## config.mk

```make
export PLATFORM = ihp-sg13g2
export DESIGN_NAME = load_writeback_unit
export DESIGN_NICKNAME = d
export VERILOG_FILES = /design/src/rtl/load_pkg.sv /design/src/rtl/load_extend.sv /design/src/rtl/load_writeback_unit.sv
export SDC_FILE = /design/constraint.sdc
export NUM_CORES = 1
export LEC_CHECK = 0
export BUFFER_PORTS_ARGS = -buffer_cell sg13g2_buf_2
export CORE_MARGIN = 17
export CORE_UTILIZATION = 28
export DETAILED_ROUTE_END_ITERATION = 10
export HOLD_SLACK_MARGIN = 0.06
export PLACE_DENSITY = 0.6
export REMOVE_ABC_BUFFERS = 1
export SLEW_MARGIN = 10
export SYNTH_ARGS = -nofsm -noshare
export SYNTH_HDL_FRONTEND = slang
export SYNTH_SLANG_ARGS = --single-unit
```

## constraint.sdc

```tcl
create_clock -name clk -period 1.1 [get_ports clk]
set_input_delay 0.22 -clock clk [delete_from_list [all_inputs] [get_ports clk]]
set_output_delay 0.22 -clock clk [all_outputs]
set_load 0.03 [all_outputs]
```

## src/rtl/load_pkg.sv

```systemverilog
// Shared definitions for the load/writeback unit: funct3 load encodings,
// FSM state encoding and the load legality check.
package load_pkg;

   localparam logic [2:0] F3_LB  = 3'b000;
   localparam logic [2:0] F3_LH  = 3'b001;
   localparam logic [2:0] F3_LW  = 3'b010;
   localparam logic [2:0] F3_LBU = 3'b100;
   localparam logic [2:0] F3_LHU = 3'b101;

   typedef enum logic [1:0] {
      S_IDLE  = 2'd0,
      S_REQ   = 2'd1,
      S_WB    = 2'd2,
      S_FAULT = 2'd3
   } state_t;

   // A load is legal when funct3 is a known load type and the byte address
   // is naturally aligned for its access size.
   function automatic logic load_legal(input logic [2:0] f3, input logic [1:0] addr_lo);
      logic ok;
      case (f3)
         F3_LB, F3_LBU: ok = 1'b1;
         F3_LH, F3_LHU: ok = ~addr_lo[0];
         F3_LW:         ok = (addr_lo == 2'b00);
         default:       ok = 1'b0;
      endcase
      return ok;
   endfunction

endpackage

```

## src/rtl/load_extend.sv

```systemverilog
// Combinational byte/halfword lane selection (little-endian) and
// sign/zero extension of a 32-bit memory word.
module load_extend
   import load_pkg::*;
(
   input  logic [31:0] rdata,
   input  logic [1:0]  addr_lo,
   input  logic [2:0]  funct3,
   output logic [31:0] result
);

   logic [7:0]  byte_sel;
   logic [15:0] half_sel;

   // Pick the addressed lane, then extend according to the load type.
   always_comb begin
      byte_sel = rdata[{addr_lo, 3'b000} +: 8];
      half_sel = addr_lo[1] ? rdata[31:16] : rdata[15:0];
      case (funct3)
         F3_LB:   result = {{24{byte_sel[7]}}, byte_sel};
         F3_LBU:  result = {24'd0, byte_sel};
         F3_LH:   result = {{16{half_sel[15]}}, half_sel};
         F3_LHU:  result = {16'd0, half_sel};
         default: result = rdata;
      endcase
   end

endmodule

```

## src/rtl/load_writeback_unit.sv

```systemverilog
// Load/writeback unit: accepts a load request, reads one word from memory,
// extends the addressed lane and writes it to the register file.
// Optional feature macro: LOAD_TIMEOUT_EN (abandon a load with a fault when
// mem_ack does not arrive within TIMEOUT_CYCLES request cycles).
//
// Memory handshake: mem_req acts as valid; mem_ack acts as ready. A read
// completes in the cycle where both are high (mem_rdata valid that cycle).
// Once raised, mem_req stays high and mem_addr stays stable until that
// cycle (or until a timeout/reset abandons the request).
module load_writeback_unit
   import load_pkg::*;
#(
   parameter int TIMEOUT_CYCLES = 255
)
(
   input  logic        clk,
   input  logic        reset,
   input  logic        start,
   input  logic [2:0]  funct3,
   input  logic [31:0] addr,
   input  logic [4:0]  rd,
   output logic        mem_req,
   output logic [31:0] mem_addr,
   input  logic        mem_ack,
   input  logic [31:0] mem_rdata,
   output logic        busy,
   output logic        done,
   output logic        fault,
   output logic        writeEnable,
   output logic [4:0]  writeAddr,
   output logic [31:0] writeData,
   output state_t      debug_state
);

   state_t      state_q;
   state_t      state_d;
   logic [31:0] addr_q;
   logic [2:0]  funct3_q;
   logic [4:0]  rd_q;
   logic [31:0] data_q;
   logic [31:0] ext_result;
   logic        timeout_hit;

   load_extend u_extend (
      .rdata   (mem_rdata),
      .addr_lo (addr_q[1:0]),
      .funct3  (funct3_q),
      .result  (ext_result)
   );

`ifdef LOAD_TIMEOUT_EN
   localparam int TW = ($clog2(TIMEOUT_CYCLES + 1) > 8) ? $clog2(TIMEOUT_CYCLES + 1) : 8;
   logic [TW-1:0] timer_q;

   // Counts request cycles; held at zero outside REQ so it starts clean on entry.
   always_ff @(posedge clk) begin
      if (reset) begin
         timer_q <= '0;
      end else if (state_q != S_REQ) begin
         timer_q <= '0;
      end else begin
         timer_q <= timer_q + TW'(1);
      end
   end

   // Last allowed request cycle is the TIMEOUT_CYCLES-th one.
   assign timeout_hit = (timer_q == TW'(TIMEOUT_CYCLES - 1));
`else
   assign timeout_hit = 1'b0;
`endif

   // State register.
   always_ff @(posedge clk) begin
      if (reset) begin
         state_q <= S_IDLE;
      end else begin
         state_q <= state_d;
      end
   end

   // Next-state logic; start is only looked at in IDLE, mem_ack only in REQ.
   always_comb begin
      state_d = state_q;
      case (state_q)
         S_IDLE: begin
            if (start) begin
               state_d = load_legal(funct3, addr[1:0]) ? S_REQ : S_FAULT;
            end
         end
         S_REQ: begin
            if (mem_ack) begin
               state_d = S_WB;
            end else if (timeout_hit) begin
               state_d = S_FAULT;
            end
         end
         S_WB:    state_d = S_IDLE;
         S_FAULT: state_d = S_IDLE;
         default: state_d = S_IDLE;
      endcase
   end

   // Moore outputs decoded from the current state.
   always_comb begin
      mem_req     = (state_q == S_REQ);
      busy        = (state_q != S_IDLE);
      done        = (state_q == S_WB) || (state_q == S_FAULT);
      fault       = (state_q == S_FAULT);
      writeEnable = (state_q == S_WB) && (rd_q != 5'd0);
   end

   // Request fields latch on an accepted start; read data latches on the ack.
   always_ff @(posedge clk) begin
      if (reset) begin
         addr_q   <= '0;
         funct3_q <= '0;
         rd_q     <= '0;
         data_q   <= '0;
      end else begin
         if (state_q == S_IDLE && start) begin
            addr_q   <= addr;
            funct3_q <= funct3;
            rd_q     <= rd;
         end
         if (state_q == S_REQ && mem_ack) begin
            data_q <= ext_result;
         end
      end
   end

   assign mem_addr    = {addr_q[31:2], 2'b00};
   assign writeAddr   = rd_q;
   assign writeData   = data_q;
   assign debug_state = state_q;

endmodule

```

==> impl_metrics.ini, run 1 <==
[synth]
synth_compound_area_frac = 0.215
yosys.area_share.simple = 0.152
syn_inst = 481
synth_area_um2 = 7260
yosysSeqAreaShare = 0.499
synth_comb_area_leader = compound AO/OA/AOI/OAI gates
synthXorXnorAreaFrac = 0
synthMuxAreaShare = 0.0230
synth_cell_types = 25
yosys_register_bits = 74
yosys_warnings = 1
syn_avg_cell_area_um2 = 15.1

[floorplan]
dieHeight_um = 195
start_util = 0.285
dieArea_um2 = 38100
dieWidth_um = 195
rows = 42
taps = 0
core-area_um2 = 25500
pin_count = 152

[drt]
viasPerCell = 5.17
drt-total-wl_mm = 18.7
wl_per_cell_um = 25.7
ant_nets = 0
routed-wl-metal3_mm = 9.77
drt_iter0_markers = 125
wl_metal2_mm = 8.73
vias = 3751
drt-pass1-iter-count = 4
metal4WireLength_um = 162
drc_errors = 0

[timing]
slew_headroom = 0.927
max_freq_mhz = 959
worstMarginPinSlew_ns = 0.183
fin_tns_setup_ns = 0
rsz0062_at_grt = true
drv_fanout = 1
finalHoldViolCount = 0
period_needed_ns = 1.04
finClkSkew_ns = 0.00672
period_share = 0.948
drv_slew = 0
setup_viol = 0
whs_ns = 0.0932

[hold_path]
hp-class = input pin to flip-flop

[flow_run]
maxCapViolations = 0

[grt]
grt_use_total = 0.0667
grt_pass1_vias = 4175
antenna_found_initial = 0
grt_pass1_wl_mm = 28.7
gr-total-overflow = 0
grt_max_degree = 17

[clock_network]
numCtsBuffers = 17
cts_sinks = 74
h-tree-depth = 4
clk_pin_slew_ns = 0.03
insertion_delay_ns = 0.30
cts_root_buffer = buf_8
cts_tree = built
clockBufferDepth = 2
cts_hold_buffers = 0

[power]
p_leak_nw = 1020
power_density_nw_per_um2 = 803
ir_drop_mv = 21.0
fin_total_pwr_mw = 8.05

[worst_setup_path]
crit_start = writeAddr[4]
end_kind = output pin
path_depth = 3
cpMaxStageDelayCell = dfrbpq_2
cp-endpoint = writeEnable
cp_cell_sequence = nor4_2 -> a21oi_2 -> buf_4
rrSetupSlack_ns = 0.09
cp_slowest_stage_delay_ns = 0.19
timing.rr.end = writeData[30]
r2r-start = addr_q[1]
crit_fanout = 3
cp.buffers_inverters = 1
worst_setup_path_start_kind = flip-flop
path_class = flip-flop to output pin
worstPathRequired_ns = 0.88
arrival_ns = 0.82
reg2reg_depth = 7
path_delay_family = flip-flops

[final_layout]
final_nets = 798
synthToLayoutAreaGrowth_pct = 37.9
postLayoutCellArea_um2 = 10000
final_common_cell = buf_2
n_antenna_cell = 0
drive_above_1_share = 0.291
final_cell_mix = 170 x buf_2, 120 x nand2_1, 77 x a21oi_1

[place]
post-dp-hpwl_mm = 15.3
globalplace.congestion = 0.585
placed_cell_area_um2 = 9150
io_buffer_count = 149

[outcome]
violations = fanout limit
status = finished, violations left
worst reg2reg max path: stages (launching register included):
cell      delay, ns
dfrbpq_2       0.20
buf_1          0.10
nor2_1         0.05
a21oi_1        0.10
buf_1          0.11
nand2_2        0.10
buf_1          0.14
a21oi_1        0.09
per-layer routing:
metal   vias to the layer above  global-route usage  share of wire
Metal2                     1639               0.142           0.47
Metal1                     2083                   -              -
Metal4                        0                   0         0.0087
Metal3                       29               0.126           0.52
Metal5                        -                   0              0
area by class of cell:
cell class | count | area [µm²]
sequential | 74 | 3640
timing repair buffer | 223 | 2010
fill | 1654 | 15400
clock buffer | 17 | 749
multi-input combinational | 296 | 2850
inverter | 34 | 185
tie | 76 | 552
clock inverter | 6 | 32.7
registers in the layout (all words and copies together), names as in the netlist:
name and cells:
addr_q 32, debug_state 2, funct3_q 3, writeAddr 5, writeData 32
cells in the mapped netlist:
cell type / instances / area, µm²
nand2_1: 121 / 878
buf_4: 3 / 43.5
or2_1: 1 / 9.07
or3_1: 2 / 25.4
nor2_1: 4 / 29.0
dfrbpq_1: 74 / 3630
buf_1: 64 / 464
inv_1: 34 / 185
tielo: 1 / 7.26
nor2b_2: 1 / 12.7
o21ai_1: 16 / 145
a21oi_1: 78 / 708
a221oi_1: 48 / 697
buf_2: 6 / 54.4
mux2_1: 7 / 127
nand2_2: 1 / 10.9
and2_1: 4 / 36.3
nand3b_1: 2 / 25.4
a21o_1: 1 / 12.7
nand2b_1: 4 / 36.3
nor4_1: 1 / 10.9
mux2_2: 2 / 39.9
nor2b_1: 3 / 27.2
buf_8: 2 / 47.2
tiehi: 1 / 7.26
stage by stage:
stage / std cells / utilization / setup slack, ns
floorplan: 480 / - / -1.39
global placement: 700 / 0.360 / 0.0697
detailed placement: 700 / 0.360 / 0.0318
CTS: 723 / 0.391 / 0.00400
global route: 726 / 0.394 / -0.00251
finish: 726 / 0.394 / 0.0569
how the worst min path moves through the flow:
stage | start | endpoint | slack (ns) | cells after the start
finish | addr[3] | addr_q[3] | 0.09 | 3
detailed placement | addr_q[18] | addr_q[18] | 0.29 | 2
global placement | addr_q[22] | addr_q[22] | 0.29 | 2
CTS | addr[30] | addr_q[30] | 0.07 | 3
floorplan | reset | addr_q[0] | 0.27 | 1
global route | addr[29] | addr_q[29] | 0.07 | 3
cell families (layout without fill, tap and decap cells):
kind of cell,count (synthesis),count (layout)
simple gates,144,144
mux,9,9
compound gates,143,143
flops,74,74
buf+inv,109,280
other cells,2,76
where the power goes:
part,switching [mW],internal [mW]
clock,0.929,2.19
combinational,0.614,0.377
sequential,0.0677,3.87
timing repair:
action / 4_1_cts / 5_1_grt
endpoints found under the setup margin: 1 / 30
setup buffers: 0 / 3
gates resized for setup: 4 / 16
pin swaps: 1 / 2
endpoints found under the hold margin: 0 / 0
(Power assumes the default switching activity.)
==> run 2: changes to the inputs <==
- GPL_ROUTABILITY_DRIVEN: not set -> 0
- clock period: 1.1 -> 1.3 ns (I/O delays scaled with it)
==> impl_metrics.ini, run 2 (synthesized netlist as in run 1, its figures left out) <==
[drt]
metal4WireLength_um = 229
ant_nets = 0
drt_iter0_markers = 143
wl_metal2_mm = 8.37
drt-total-wl_mm = 18.4
top_layer = Metal5
drc_errors = 0
vias = 3743
routed-wl-metal3_mm = 9.77
drt-pass1-iter-count = 4
wl_per_cell_um = 25.8
viasPerCell = 5.24

[flow_run]
maxCapViolations = 0

[power]
comb_power_share = 0.118
p_leak_nw = 1020
p_switching_mw = 1.36
seqPwrFrac = 0.492
switching_share = 0.201
p_int_mw = 5.41
ir_drop_mv = 7.53
fin_total_pwr_mw = 6.77
clkPwrFrac = 0.390
power_density_nw_per_um2 = 689

[floorplan]
start_util = 0.285
dieArea_um2 = 38100
pin_count = 152
dieHeight_um = 195
rows = 42
dieWidth_um = 195
taps = 0
core-area_um2 = 25500

[clock_network]
insertion_delay_ns = 0.30
clk_pin_slew_ns = 0.03
ctsResizeCount = 0
h-tree-depth = 4
cts_root_buffer = buf_8
cts_sinks = 74
numCtsBuffers = 17
cts_hold_buffers = 0
post-cts-setup-buffers = 0
clockBufferDepth = 2
cts_tree = built

[outcome]
violations = fanout limit
status = finished, violations left

[grt]
grt_max_degree = 17
antenna_found_initial = 0
grt_pass1_vias = 4194
grt_pass1_wl_mm = 28.3
gr-total-overflow = 0
grt_use_total = 0.0667

[final_layout]
finalNonFillerCells = 714
final_common_cell = buf_2
final_nets = 786
synthToLayoutAreaGrowth_pct = 35.1
post-route-util = 0.386
n_antenna_cell = 0
final_cell_mix = 155 x buf_2, 121 x nand2_1, 78 x a21oi_1
n_fill_cell = 1681
drive_above_1_share = 0.252

[place]
io_buffer_count = 149
dp.cells = 691
post-dp-hpwl_mm = 15.3

[timing]
slew_headroom = 0.889
setup_viol = 0
rsz0062_at_grt = false
drv_slew = 0
finClkSkew_ns = 0.00429
max_freq_mhz = 848
period_needed_ns = 1.18
worstMarginPinSlew_ns = 0.277
finalHoldViolCount = 0
period_share = 0.907
drv_fanout = 1

[worst_setup_path]
cpMaxStageDelayCell = dfrbpq_1
path_class = flip-flop to output pin
worstPathRequired_ns = 1.04
cp.buffers_inverters = 1
worst_setup_path_start_kind = flip-flop
cp_cell_sequence = nor4_1 -> a21oi_1 -> buf_2
arrival_ns = 0.92
end_kind = output pin
cp_slowest_stage_delay_ns = 0.20
path_delay_family = flip-flops
crit_fanout = 3

[hold_path]
hp-class = input pin to flip-flop
==> run 2: metrics by stage <==
| step | hold slack (ns) | area [µm²] | TNS [ns] | worst slack [ns] |
|---|---|---|---|---|
| 6_report | 0.133 | 9820 | 0 | 0.121 |
| 5_1_grt | 0.112 | 9820 | 0 | 0.0434 |
| 4_1_cts | 0.109 | 9820 | 0 | 0.0757 |
| 3_5_place_dp | 0.291 | 9030 | 0 | 0.128 |
| 2_1_floorplan | 0.308 | 7190 | -39.87 | -1.19 |
| 3_3_place_gp | 0.288 | 9030 | 0 | 0.174 |
==> run 2: power groups by stage <==
stage               logic, mW  registers, mW  clock network, mW
CTS                     0.801           3.33               2.70
global placement        0.794           3.36                  0
floorplan               0.291           3.48                  0
finish                  0.796           3.33               2.64
detailed placement      0.799           3.36                  0
global route            0.882           3.34               2.80
==> run 2: path summary, 6_finish.rpt <==
check / startpoint / endpoint / slack (ns) / depth (start not counted)
setup reg to reg: addr_q[1] / writeData[8] / 0.16 / 5
hold reg to reg: addr_q[19] / addr_q[19] / 0.30 / 2
setup / recovery: writeAddr[1] / writeEnable / 0.12 / 3
hold / removal: rd[1] / writeAddr[1] / 0.13 / 3
==> run 2: tightest hold or removal path: cells and delay by family <==
kind | cells | cell delay, ns
and+or+nand+nor | 1 | 0.03
AOI/OAI and AO/OA | 1 | 0.05
buffers and inverters | 1 | 0.06
==> run 2: final cells by class <==
type                    instances  area, µm²  share of cell area
clock buffers                  17        749              0.0763
clock inverters                 6       32.7             0.00333
inverters                      34        185              0.0189
multi-input cells             296       2830               0.288
flip-flops and latches         74       3630               0.369
tie cells                      76        552              0.0562
repair buffers                211       1840               0.188
==> run 2: per-layer routing <==
metal / global-route usage / vias up
Metal2: 0.138 / 1645
Metal1: - / 2057
Metal3: 0.128 / 37
Metal5: 0 / -
Metal4: 0.000811 / 4
